<file path="config.mk">
export PLATFORM = asap7
export DESIGN_NAME = limn2600_bus_arbiter
export DESIGN_NICKNAME = d
export VERILOG_FILES = /design/src/rtl/limn2600_bus_arbiter.sv
export SDC_FILE = /design/constraint.sdc
export NUM_CORES = 1
export LEC_CHECK = 0
export BUFFER_PORTS_ARGS = -buffer_cell BUFx2_ASAP7_75t_R
export CAP_MARGIN = 10
export CORE_ASPECT_RATIO = 0.8
export CORE_UTILIZATION = 40
export CORNER = WC
export DETAILED_ROUTE_END_ITERATION = 8
export GPL_TIMING_DRIVEN = 0
export PLACE_DENSITY_LB_ADDON = 0.15
export SETUP_SLACK_MARGIN = 20.0
export SYNTH_ARGS = -nofsm -noshare
export SYNTH_HDL_FRONTEND = slang
export SYNTH_SLANG_ARGS = --single-unit
</file>
<file path="constraint.sdc">
# times in ps, capacitances in fF
create_clock -name clk -period 580 [get_ports clk]
set_clock_uncertainty 5 [all_clocks]
set_input_delay 58 -clock clk [delete_from_list [all_inputs] [get_ports clk]]
set_output_delay 58 -clock clk [all_outputs]
set_load 5 [all_outputs]
</file>
<file path="src/rtl/limn2600_bus_arbiter.sv">
// Two-master, one-slave round-robin arbiter for the Limn2600 SRAM bus.
// One transaction in flight; slave-side request is registered at grant.
// Optional slave-response watchdog: define LIMN_ARB_TIMEOUT_EN.
module limn2600_bus_arbiter #(
  parameter int unsigned AW      = 32,
  parameter int unsigned DW      = 32,
  parameter int unsigned TIMEOUT = 255
) (
  input  logic          clk,
  input  logic          rst,
  input  logic          m0_cs,
  input  logic          m0_we,
  input  logic [AW-1:0] m0_addr,
  input  logic [DW-1:0] m0_wdata,
  output logic [DW-1:0] m0_rdata,
  output logic          m0_rdy,
  output logic          m0_err,
  input  logic          m1_cs,
  input  logic          m1_we,
  input  logic [AW-1:0] m1_addr,
  input  logic [DW-1:0] m1_wdata,
  output logic [DW-1:0] m1_rdata,
  output logic          m1_rdy,
  output logic          m1_err,
  output logic          s_cs,
  output logic          s_we,
  output logic [AW-1:0] s_addr,
  output logic [DW-1:0] s_wdata,
  input  logic [DW-1:0] s_rdata,
  input  logic          s_rdy,
  output logic [1:0]    gnt
);

  typedef enum logic [1:0] {IDLE, BUSY, TURN} state_t;

  state_t        state_q, state_d;
  logic          last_q, last_d;
  logic          s_cs_q, s_cs_d;
  logic          s_we_q, s_we_d;
  logic [AW-1:0] s_addr_q, s_addr_d;
  logic [DW-1:0] s_wdata_q, s_wdata_d;
  logic [1:0]    gnt_q, gnt_d;
  logic          win;
  logic          tmo;
  logic          cpl;

`ifdef LIMN_ARB_TIMEOUT_EN
  localparam int unsigned CW_RAW = $clog2(TIMEOUT + 1);
  localparam int unsigned CW     = (CW_RAW < 8) ? 8 : ((CW_RAW > 32) ? 32 : CW_RAW);

  logic [CW-1:0] cnt_q, cnt_d;

  // Watchdog: held at zero outside BUSY, counts BUSY cycles without s_rdy.
  always_comb begin
    cnt_d = cnt_q;
    tmo   = 1'b0;
    if (state_q != BUSY) begin
      cnt_d = '0;
    end else if (!s_rdy) begin
      cnt_d = cnt_q + CW'(1);
      tmo   = (cnt_q == CW'(TIMEOUT - 1));
    end
  end

  // Watchdog counter register.
  always_ff @(posedge clk or posedge rst) begin
    if (rst) cnt_q <= '0;
    else     cnt_q <= cnt_d;
  end
`else
  // No watchdog: BUSY waits for s_rdy indefinitely.
  always_comb begin
    tmo = 1'b0;
  end
`endif

  // Next-state: round-robin pick in IDLE, release on completion, one dead TURN cycle.
  always_comb begin
    state_d   = state_q;
    last_d    = last_q;
    s_cs_d    = s_cs_q;
    s_we_d    = s_we_q;
    s_addr_d  = s_addr_q;
    s_wdata_d = s_wdata_q;
    gnt_d     = gnt_q;
    cpl       = (state_q == BUSY) && (s_rdy || tmo);
    // m1 wins when alone, or on a tie when m0 was served last.
    win       = m1_cs & (~m0_cs | ~last_q);
    case (state_q)
      IDLE: begin
        if (m0_cs || m1_cs) begin
          s_cs_d    = 1'b1;
          s_we_d    = win ? m1_we    : m0_we;
          s_addr_d  = win ? m1_addr  : m0_addr;
          s_wdata_d = win ? m1_wdata : m0_wdata;
          gnt_d     = win ? 2'b10 : 2'b01;
          last_d    = win;
          state_d   = BUSY;
        end
      end
      BUSY: begin
        if (cpl) begin
          s_cs_d  = 1'b0;
          s_we_d  = 1'b0;
          gnt_d   = 2'b00;
          state_d = TURN;
        end
      end
      TURN:    state_d = IDLE;
      default: state_d = IDLE;
    endcase
  end

  // State and slave-side request registers.
  always_ff @(posedge clk or posedge rst) begin
    if (rst) begin
      state_q   <= IDLE;
      last_q    <= 1'b1;
      s_cs_q    <= 1'b0;
      s_we_q    <= 1'b0;
      s_addr_q  <= '0;
      s_wdata_q <= '0;
      gnt_q     <= 2'b00;
    end else begin
      state_q   <= state_d;
      last_q    <= last_d;
      s_cs_q    <= s_cs_d;
      s_we_q    <= s_we_d;
      s_addr_q  <= s_addr_d;
      s_wdata_q <= s_wdata_d;
      gnt_q     <= gnt_d;
    end
  end

  // Master-side responses: completion steered to the granted master only.
  always_comb begin
    m0_rdy   = cpl & gnt_q[0];
    m1_rdy   = cpl & gnt_q[1];
    m0_err   = tmo & gnt_q[0];
    m1_err   = tmo & gnt_q[1];
    m0_rdata = tmo ? '1 : s_rdata;
    m1_rdata = tmo ? '1 : s_rdata;
    s_cs     = s_cs_q;
    s_we     = s_we_q;
    s_addr   = s_addr_q;
    s_wdata  = s_wdata_q;
    gnt      = gnt_q;
  end

endmodule

</file>
### Word-level counts from Yosys, hierarchy flattened

Index checks and enable logic that the tools add are counted.

| storage, ports and cells | value |
|---|---|
| register bits after elaboration | 71 |
| input bits | 167 |
| output and inout port bits | 136 |
| word-level logic and storage cells | 38 |

| operators by class | value |
|---|---|
| equality and inequality tests | 3 |
| multiplexer cells | 15 |
| bitwise operators | 6 |
| reduce and logical (&&, ||, !) cells | 7 |

Operator list:

| operator | number |
|---|---|
| 32-bit two-way mux | 2 |
| 2-bit two-way mux | 5 |
| 2-bit one-hot mux with 2 select lines | 2 |
| 1-bit two-way mux | 4 |
| 2-bit != test, second input constant | 2 |
| 1-bit one-hot mux with 2 select lines | 2 |
| 2-bit AND reduction | 2 |
| 1-bit AND | 3 |
| 3-bit AND reduction | 1 |
| 2-bit by 1-bit equality test with 1-bit output, second input constant | 1 |
| 2-bit zero test | 1 |
| 1-bit NOT | 2 |
| 2-bit nonzero test | 1 |
| 1-bit logical AND | 1 |
| 1-bit logical OR | 1 |
| 1-bit OR | 1 |

### Logic depth before layout (Yosys ltp)

Gate-level depths: netlist (run 1).

| logic depth | value |
|---|---|
| word-level depth | 6 |
| mapped depth | 5 |
| mapped depth without buffers | 3 |

### Worst setup path before layout (run 1)

OpenSTA, ideal clock, no wires.

| timing | value |
|---|---|
| kind | register to register |
| start point | reg state_q[1] |
| end point | reg s_addr_q[16] (netlist: s_addr[16]) |
| library setup time | 13.8 ps |
| arrival | 349.3 ps |
| setup slack | 212.0 ps |
| cell stages (with the launch flop) | 6 |
| path buffers | 2 |
| cells stage by stage | DFFASRHQNx1 > AND2x4 > OA211x2 > BUFx6f > BUFx4f > AO222x2 |

| on the way | value |
|---|---|
| word-level cells in the longest chain between the ends | 2 |

RTL lines:

| element | RTL line | text |
|---|---|---|
| start: declaration | 36 | `state_t state_q, state_d;` |
| start signal: assignment | 125 | `state_q <= state_d;` |
| 2-bit zero test | 89 | `case (state_q)` |
| 2-bit AND reduction (no source line) | -- |  |
| end signal: assignment | 129 | `s_addr_q <= s_addr_d;` |
| end: declaration | 40 | `logic [AW-1:0] s_addr_q, s_addr_d;` |

Every way passes these cells.
A chain may end at the register's enable or synchronous reset.

### Worst setup path after layout (run 1)

| timing | value |
|---|---|
| start point | reg state_q[0] |
| end point | out m1_rdy |

| on the way | value |
|---|---|
| word-level cells in the longest chain between the ends | 3 |

RTL lines:

| element | RTL line | text |
|---|---|---|
| 2-bit by 1-bit equality test with 1-bit output | 86 | `cpl = (state_q == BUSY) && (s_rdy \|\| tmo);` |
| 1-bit logical AND | 86 |  |
| 1-bit AND | 138 | `m1_rdy = cpl & gnt_q[1];` |
| end: declaration | 23 | `output logic m1_rdy,` |

Every way passes these cells.

==> impl_metrics.toml, run 1 <==
[clock_network]
root_buffer = "BUFx4"
numCtsBuffers = 9
cts_setup_buffers = 0
cts_hold_buf = 71
cts.repair.resized = 0
htree_num_levels = 3
clock_latency_ps = 90
clkTransAtPathRegs_ps = 33
cts_tree = "done"
numClockSinks = 71
clockBufferDepth = 2

[floorplanning]
fp.dieArea_um2 = 174
io_pins = 303
die_w_um = 14.5
rows = 36
die_h_um = 12.0
placeableCoreArea_um2 = 121
initial_core_util_pct = 41.4

[critical_path]
r2r_slack_ps = 158
worstReg2RegStart = "state_q[1]$_DFFE_PP0P_"
max_stage_delay_ps = 117
end_kind = "output port"
cp.required_ps = 517
reg2regPathDepth = 6
crit_buf_inv = 3
crit_path_frequent_cell = "BUFx2"
cp.arrival_ps = 393
critPathSlowestCell = "DFFASRHQNx1"
cp_top_family = "flip-flops"
path_cells = "INVx1 > AND3x1 > BUFx2 > AND2x2 > BUFx2"
reg2reg_to = "s_addr[26]$_DFFE_PP0P_"
startpoint_type = "flip-flop"
cp_max_fo = 4
crit_type = "reg2out"

[synth]
synth_cells = 315
yosysWarnings = 1
ys_seq_area_share_pct = 53.9
ys_types = 17
syn_area_um2 = 50.0
ys_ff_latch = 71
postSynthAreaPerCell_um2 = 0.159

[timing]
fmax_ghz = 2.19
period_minus_slack_ps = 456
drv_slew = 0
setup_viol = 0
finalCritPeriodShare_pct = 78.6
rsz0062_at_grt = "false"
worstMarginPinSlew_ps = 81.6
finalHoldWorstSlack_ps = 7.22
relSlewSlack_pct = 74.5
final_hold_viol_count = 0

[place]
place_area_um2 = 75.4
port_buffers = 268
dp.final_hpwl_um = 1220
routabilityCongestion = 0.594

[routing]
wl_per_cell_um = 1.86
via_count = 5340
drt_iter0_drc = 130
routed_wl_um = 1620
dr.pass1.iters = 4
postRouteAntennaNets = 0
via_per_inst = 6.12
drc = 0

[global_route]
grt_max_degree = 31
overflow = 0
grt_use_total_pct = 10.5
grt_pass1_vias = 4992
grt_first_pass_wirelength_um = 2370

[final_layout]
final_cell_mix = "BUFx2 (479), INVx1 (72), DFFASRHQNx1 (71), TIEHIx1 (71), AO222x2 (65)"
antenna_cells = 0
layout_commonest_cell = "BUFx2"
drive_above_1_share_pct = 71.6
fin_area_um2 = 86.4
syn_to_final_growth_pct = 73.0
nNetsFinal = 963

[power]
leakagePower_nw = 860
totalPowerFinal_w = 0.000700
vdd_ir_drop_max_v = 0.00247
power.density_nw_per_um2 = 8100

[job]
max-cap-violations = 0

[min_path]
hold_depth = 2
hp-class = "in2reg"
worstHoldEndpoint = "s_addr[29]$_DFFE_PP0P_"
min-delay-start = "m0_addr[29]"

[status]
status = "complete, no violations"
-- Yosys cell counts, drive strengths merged --
| cell | number | area [um^2] |
|---|---|---|
| TIELO | 1 | 0.0437 |
| DFFASRHQN | 71 | 26.9 |
| AND3 | 1 | 0.0875 |
| AO21 | 4 | 0.350 |
| AO222 | 65 | 11.4 |
| TIEHI | 1 | 0.0437 |
| NOR2 | 1 | 0.0875 |
| OAI21 | 4 | 0.467 |
| NAND2 | 1 | 0.0875 |
| INV | 73 | 3.19 |
| BUF | 88 | 6.75 |
| OA211 | 2 | 0.233 |
| AND2 | 3 | 0.321 |
-- worst max-delay path by stage --
| stage | startpoint | to | slack, ps | depth (start not counted) |
|---|---|---|---|---|
| floorplan | rst | last_q$_DFFE_PP1P_ | 83 | 1 |
| global placement | rst | last_q$_DFFE_PP1P_ | -57 | 2 |
| detailed placement | state_q[1]$_DFFE_PP0P_ | s_addr[19]$_DFFE_PP0P_ | 189 | 5 |
| CTS | state_q[0]$_DFFE_PP0P_ | m1_rdy | 123 | 5 |
| global route | state_q[0]$_DFFE_PP0P_ | m1_rdy | 106 | 5 |
| finish | state_q[0]$_DFFE_PP0P_ | m1_rdy | 124 | 5 |
-- per-layer routing --
layer  wire, um  global-route usage [%]
M4          250                    6.01
M3          695                    18.6
M5          185                    7.22
M7            0                       0
M6            0                       0
M2          489                    21.0
-- flip-flops by register name, summed over array words and instances, names as in the netlist --
name     flops
gnt          2
last_q       1
s_addr      32
s_cs         1
s_wdata     32
s_we         1
state_q      2
-- where the power goes --
part           total (W)  switching (W)  internal, W
logic           0.000415       0.000230     0.000184
clock network  0.0000746      0.0000354    0.0000392
registers       0.000210      0.0000171     0.000193
total           0.000700       0.000283     0.000416
-- worst register-to-register path, stage by stage, from the launching register on --
cell         delay, ps
DFFASRHQNx1        121
AND2x4              50
OA211x2             60
BUFx6f              37
BUFx3               43
AO222x2             69
BUFx2               32
-- layout make-up --
cell class	count	area (um^2)
plain buffers	88	6.75
multi-input cells	81	13.0
flip-flops and latches	71	26.9
tie cells	73	3.19
repair buffers	399	29.6
fillers	605	34.3
inverters	73	3.22
clock buffers	15	1.66
well taps	72	2.10
-- cell families after synthesis --
| logic type | count (synthesis) | synth area share [%] |
|---|---|---|
| other cells | 2 | 0.175 |
| compound gates | 75 | 24.9 |
| flops | 71 | 53.9 |
| simple gates | 6 | 1.17 |
| buf+inv | 161 | 19.9 |
-- stage by stage --
stage	cells	setup slack (ps)	util, %	TNS (ps)
6_report	872	124	71.6	0
5_1_grt	872	106	71.6	0
4_1_cts	814	123	68.1	0
3_5_place_dp	728	189	62.4	0
3_3_place_gp	726	-56.9	61.9	-56.9
2_1_floorplan	386	82.8	-	0
No activity file was read; power rests on OpenSTA's default activity.
==> inputs of run 2 (changes only) <==
==> constraint.sdc (replaced) <==
# times in ps, capacitances in fF
create_clock -name clk -period 460 [get_ports clk]
set_clock_uncertainty 5 [all_clocks]
set_input_delay 46 -clock clk [delete_from_list [all_inputs] [get_ports clk]]
set_output_delay 46 -clock clk [all_outputs]
set_load 5 [all_outputs]
==> run 2 against run 1 <==
  * Count of clock-buffer cells in the layout shrank 1
  * Power is 36% higher
  * Cell count grew 0.57%
  * Largest cell class unchanged
  * Die area did not move
  * Clock power grew 26%
  * Setup slack lost 92 ps
  * Largest power group unchanged
  * Critical path depth is 2 higher
  * First-iteration DRC count fell by 7.7%
  * Wire length down 0.86%
  * Non-clock buffer count grew 6
  * Global-route usage grew 0.56 points
==> impl_metrics.toml, run 2 (synthesis results as in run 1) <==
[timing]
worstMarginPinSlew_ps = 78.0
rsz0062_at_grt = "false"
finalCritPeriodShare_pct = 93.0
relSlewSlack_pct = 75.6
fmax_ghz = 2.34
fin_ws_ps = 32.3
fin_setup_tns_ps = 0
final_hold_viol_count = 0
drv_slew = 0
setup_viol = 0
period_minus_slack_ps = 428

[power]
power.density_nw_per_um2 = 10900
leakagePower_nw = 875
vdd_ir_drop_max_v = 0.00310

[critical_path]
max_stage_delay_ps = 100
cp_max_fo = 10
cp.required_ps = 538
crit_type = "reg2reg"
crit_path_frequent_cell = "BUFx3"
critPathSlowestCell = "DFFASRHQNx1"
end_kind = "flip-flop"
crit_buf_inv = 4
cp_top_family = "buffers and inverters"
startpoint_type = "flip-flop"
cp.arrival_ps = 506
path_cells = "BUFx3 > AND2x4 > OA211x2 > BUFx6f > BUFx3 > AO222x2 > BUFx2"

[global_route]
m4_usage_pct = 6.01
gr-usage-m3_pct = 21.1
grt_use_total_pct = 11.1
use_m2_pct = 20.9
grt_max_degree = 32
top_usage_layer = "M3"
grt_first_pass_wirelength_um = 2530
grt_pass1_vias = 5551
overflow = 0

[clock_network]
numCtsBuffers = 9
clkTransAtPathRegs_ps = 31
cts_tree = "done"
clock_latency_ps = 90
root_buffer = "BUFx4"
numClockSinks = 71
clockBufferDepth = 2
htree_num_levels = 3

[final_layout]
fin_util_pct = 71.9
nNetsFinal = 969
finalNonFillerCells = 877
fin_area_um2 = 86.8
layout_commonest_cell = "BUFx2"
final_cell_mix = "BUFx2 (483), INVx1 (72), DFFASRHQNx1 (71), TIEHIx1 (71), AO222x2 (65)"
drive_above_1_share_pct = 71.8
antenna_cells = 0
syn_to_final_growth_pct = 73.8

[routing]
routed_wl_um = 1610
wl_per_cell_um = 1.83
drt_iter0_drc = 120
drc = 0
postRouteAntennaNets = 0
dr.pass1.iters = 4
via_per_inst = 6.09
via_count = 5339

[place]
port_buffers = 268
routabilityCongestion = 0.583
dp.final_hpwl_um = 1240
place_area_um2 = 75.4
dp.cells = 728
pre_cts_slack_ps = 71.6

[job]
max-cap-violations = 0

[floorplanning]
io_pins = 303
initial_core_util_pct = 41.4
die_w_um = 14.5
placeableCoreArea_um2 = 121
die_h_um = 12.0
rows = 36
fp.dieArea_um2 = 174

[status]
status = "complete, no violations"

[min_path]
hp-class = "in2reg"
-- run 2: cell count changes in the layout (fill, tap and decap cells not counted), sizes merged --
cell,change
BUF,+5
-- run 2: final cells by class --
type                            instances  area (um^2)
Fill cell                             616         33.9
Sequential cell                        71         26.9
Multi-Input combinational cell         81         13.0
Buffer                                 88         6.75
Clock buffer                           14         1.62
Tie cell                               73         3.19
Timing Repair Buffer                  405         30.0
Inverter                               73         3.22
Tap cell                               72         2.10
-- run 2: worst paths after layout --
check,start,to,slack [ps],cells after the start
worst min register to register,s_cs$_DFFE_PP0P_,s_cs$_DFFE_PP0P_,81,1
worst min-delay path,s_rdy,state_q[0]$_DFFE_PP0P_,14,4
max in group asynchronous,rst,s_addr[29]$_DFFE_PP0P_,300,6
worst max register to register,state_q[0]$_DFFE_PP0P_,s_addr[30]$_DFFE_PP0P_,32,7
min in group asynchronous,rst,s_wdata[16]$_DFFE_PP0P_,17,4
worst max-delay path,state_q[0]$_DFFE_PP0P_,s_addr[30]$_DFFE_PP0P_,32,7
-- run 2: worst register-to-register path: cells and delay by family (launching register included) --
family | cells | stage delay, ps
flip-flops | 1 | 100
AND/OR/NAND/NOR | 1 | 31
AO/OA/AOI/OAI | 2 | 131
buffers and inverters | 4 | 154
-- run 2: per-layer routing --
layer,vias up,wire length [um]
M1,1957,-
M2,2643,453
M3,558,714
M4,181,260
M5,0,179
M6,0,0
M7,-,0
-- run 2: stage by stage --
step	power, W	hold WS (ps)
after global routing	0.000980	7.35
after global placement	0.000758	64.2
after detailed placement	0.000763	64.6
final	0.000949	13.6
after floorplan	0.000630	33.0
after CTS	0.000947	8.71
-- run 2: repair_timing --
item                                    CTS  global route
gates resized for setup                   0             1
hold buffers                            134             0
setup buffers                             1             0
endpoints found under the setup margin    2             6
pin swaps                                 0             0
endpoints found under the hold margin    79             0
-- run 2: where the power goes --
| part | total, W | internal, W | switching, W |
|---|---|---|---|
| Sequential | 0.000264 | 0.000243 | 0.0000209 |
| Clock | 0.0000939 | 0.0000492 | 0.0000446 |
| Combinational | 0.000591 | 0.000283 | 0.000308 |
==> inputs of run 3 (changes only) <==
--- a/config.mk
+++ b/config.mk
@@ -13,6 +13,7 @@
 export DETAILED_ROUTE_END_ITERATION = 8
 export GPL_TIMING_DRIVEN = 0
 export PLACE_DENSITY_LB_ADDON = 0.15
+export RECOVER_POWER = 100
 export SETUP_SLACK_MARGIN = 20.0
 export SYNTH_ARGS = -nofsm -noshare
 export SYNTH_HDL_FRONTEND = slang
==> run 3 against run 2 <==
  * Register-to-register slack lost 9.8 ps
  * First-iteration DRC count is the same
  * Cell count is the same
  * Power down 0.21%
  * Sequential share of layout area is 0.20 points higher
  * Die area is the same
  * Flip-flop and latch count is the same
  * Design area decreased by 0.64%
  * Count of clock-buffer cells in the layout unchanged
  * Worst hold slack got worse by 0.45 ps
  * Highest routed layer unchanged
  * Maximum frequency fell by 2.2%
  * Clock power about the same
==> impl_metrics.toml, run 3 (synthesis results as in run 1) <==
[critical_path]
end_kind = "flip-flop"
cp.required_ps = 539
crit_type = "reg2reg"
r2r_slack_ps = 23
cp_max_fo = 10
startpoint_type = "flip-flop"
reg2regPathDepth = 7
startpoint = "state_q[0]$_DFFE_PP0P_"
worstReg2RegStart = "state_q[0]$_DFFE_PP0P_"
cp.arrival_ps = 517

[final_layout]
multi_input_area_um2 = 13.0
syn_to_final_growth_pct = 72.7
layout_commonest_cell = "BUFx2"
nNetsFinal = 969
drive_above_1_share_pct = 71.7
ff_latch_area_um2 = 26.9
finalNonFillerCells = 877
final_cell_mix = "BUFx2 (487), INVx1 (73), DFFASRHQNx1 (71), TIEHIx1 (71), AO222x2 (65)"
antenna_cells = 0
nFillCells = 625

[clock_network]
root_buffer = "BUFx4"
clockBufferDepth = 2
clock_latency_ps = 90
numClockSinks = 71
cts_tree = "done"
clkTransAtPathRegs_ps = 31
numCtsBuffers = 9
htree_num_levels = 3

[floorplanning]
die_h_um = 12.0
initial_core_util_pct = 41.4
rows = 36
placeableCoreArea_um2 = 121
die_w_um = 14.5
fp.dieArea_um2 = 174
io_pins = 303

[min_path]
min-delay-start = "s_rdy"
hp-class = "in2reg"
hold_depth = 4

[routing]
routed_wl_um = 1610
m3_length_um = 714
drc = 0
via_count = 5303
via_per_inst = 6.05
dr.pass1.iters = 4
drt_iter0_drc = 120
wl_per_cell_um = 1.83
postRouteAntennaNets = 0
wl_m2_um = 459
wl_m4_um = 254

[timing]
finalCritPeriodShare_pct = 95.1
fmax_ghz = 2.29
drv_slew = 0
period_minus_slack_ps = 437
relSlewSlack_pct = 34.8
worstMarginPinSlew_ps = 209
rsz0062_at_grt = "false"
setup_viol = 0
fin_setup_tns_ps = 0
final_hold_viol_count = 0

[place]
dp.cells = 728
routabilityCongestion = 0.583
dp.final_hpwl_um = 1240
port_buffers = 268

[global_route]
grt_max_degree = 32
grt_pass1_vias = 5551
grt_first_pass_wirelength_um = 2530
overflow = 0
grt_use_total_pct = 11.1

[status]
status = "complete, no violations"

[power]
power.density_nw_per_um2 = 11000
leakagePower_nw = 861
vdd_ir_drop_max_v = 0.00310

[job]
max-cap-violations = 0
[run 3: cell type report]
cell class,count,share of cell area (%)
Sequential cell,71,31.2
Multi-Input combinational cell,81,15.1
Timing Repair Buffer,405,34.2
Buffer,88,7.81
Inverter,73,3.70
Tie cell,73,3.70
Tap cell,72,2.43
Clock buffer,14,1.88
[run 3: final timing paths]
| path | to |
|---|---|
| min | state_q[0]$_DFFE_PP0P_ |
| max | s_wdata[16]$_DFFE_PP0P_ |
| max reg2reg | s_wdata[16]$_DFFE_PP0P_ |
| max in group asynchronous | s_addr[31]$_DFFE_PP0P_ |
| min in group asynchronous | s_wdata[16]$_DFFE_PP0P_ |
| min reg2reg | s_cs$_DFFE_PP0P_ |
[run 3: per-layer routing]
metal  vias up  track usage, %  part of all wire [%]
M5           0            7.17                    11
M2        2634            20.9                    29
M3         533            21.1                    44
M1        1957               -                     -
M6           0               0                     0
M7           -               0                     0
M4         179            6.01                    16
[run 3: metrics by stage]
stage          cell area (um^2)  setup slack (ps)  hold WS (ps)  total power, W  util [%]
2_1_floorplan              53.1              92.0          33.0        0.000630         -
3_3_place_gp               74.7              73.4          64.2        0.000758      61.9
3_5_place_dp               75.4              71.6          64.6        0.000763      62.4
4_1_cts                    86.8              29.6          8.71        0.000947      71.9
5_1_grt                    86.3              11.6          7.35        0.000978      71.5
6_report                   86.3              22.6          13.1        0.000947      71.5
[run 3: critical path, cell delays in order, from the launching register on]
cell,delay (ps)
DFFASRHQNx1,99
BUFx2,46
AND2x4,32
OA211x2,62
BUFx6f,37
BUFx2,49
AO222x2,69
BUFx2,31
[run 3: where the power goes]
group	internal (W)	total [W]	leakage [nW]	switching (W)
registers	0.000243	0.000264	165	0.0000209
clock network	0.0000492	0.0000937	27.6	0.0000444
logic	0.000281	0.000589	669	0.000307
total	0.000573	0.000947	861	0.000373
[run 3: timing repair]
| action | 4_1_cts | 5_1_grt |
|---|---|---|
| gates cloned | 0 | 0 |
| resized for setup | 0 | 1 |
| hold buffers | 134 | 0 |
| setup buffers | 1 | 0 |
| endpoints found under the hold margin | 79 | 0 |
| setup endpoints to repair | 2 | 6 |
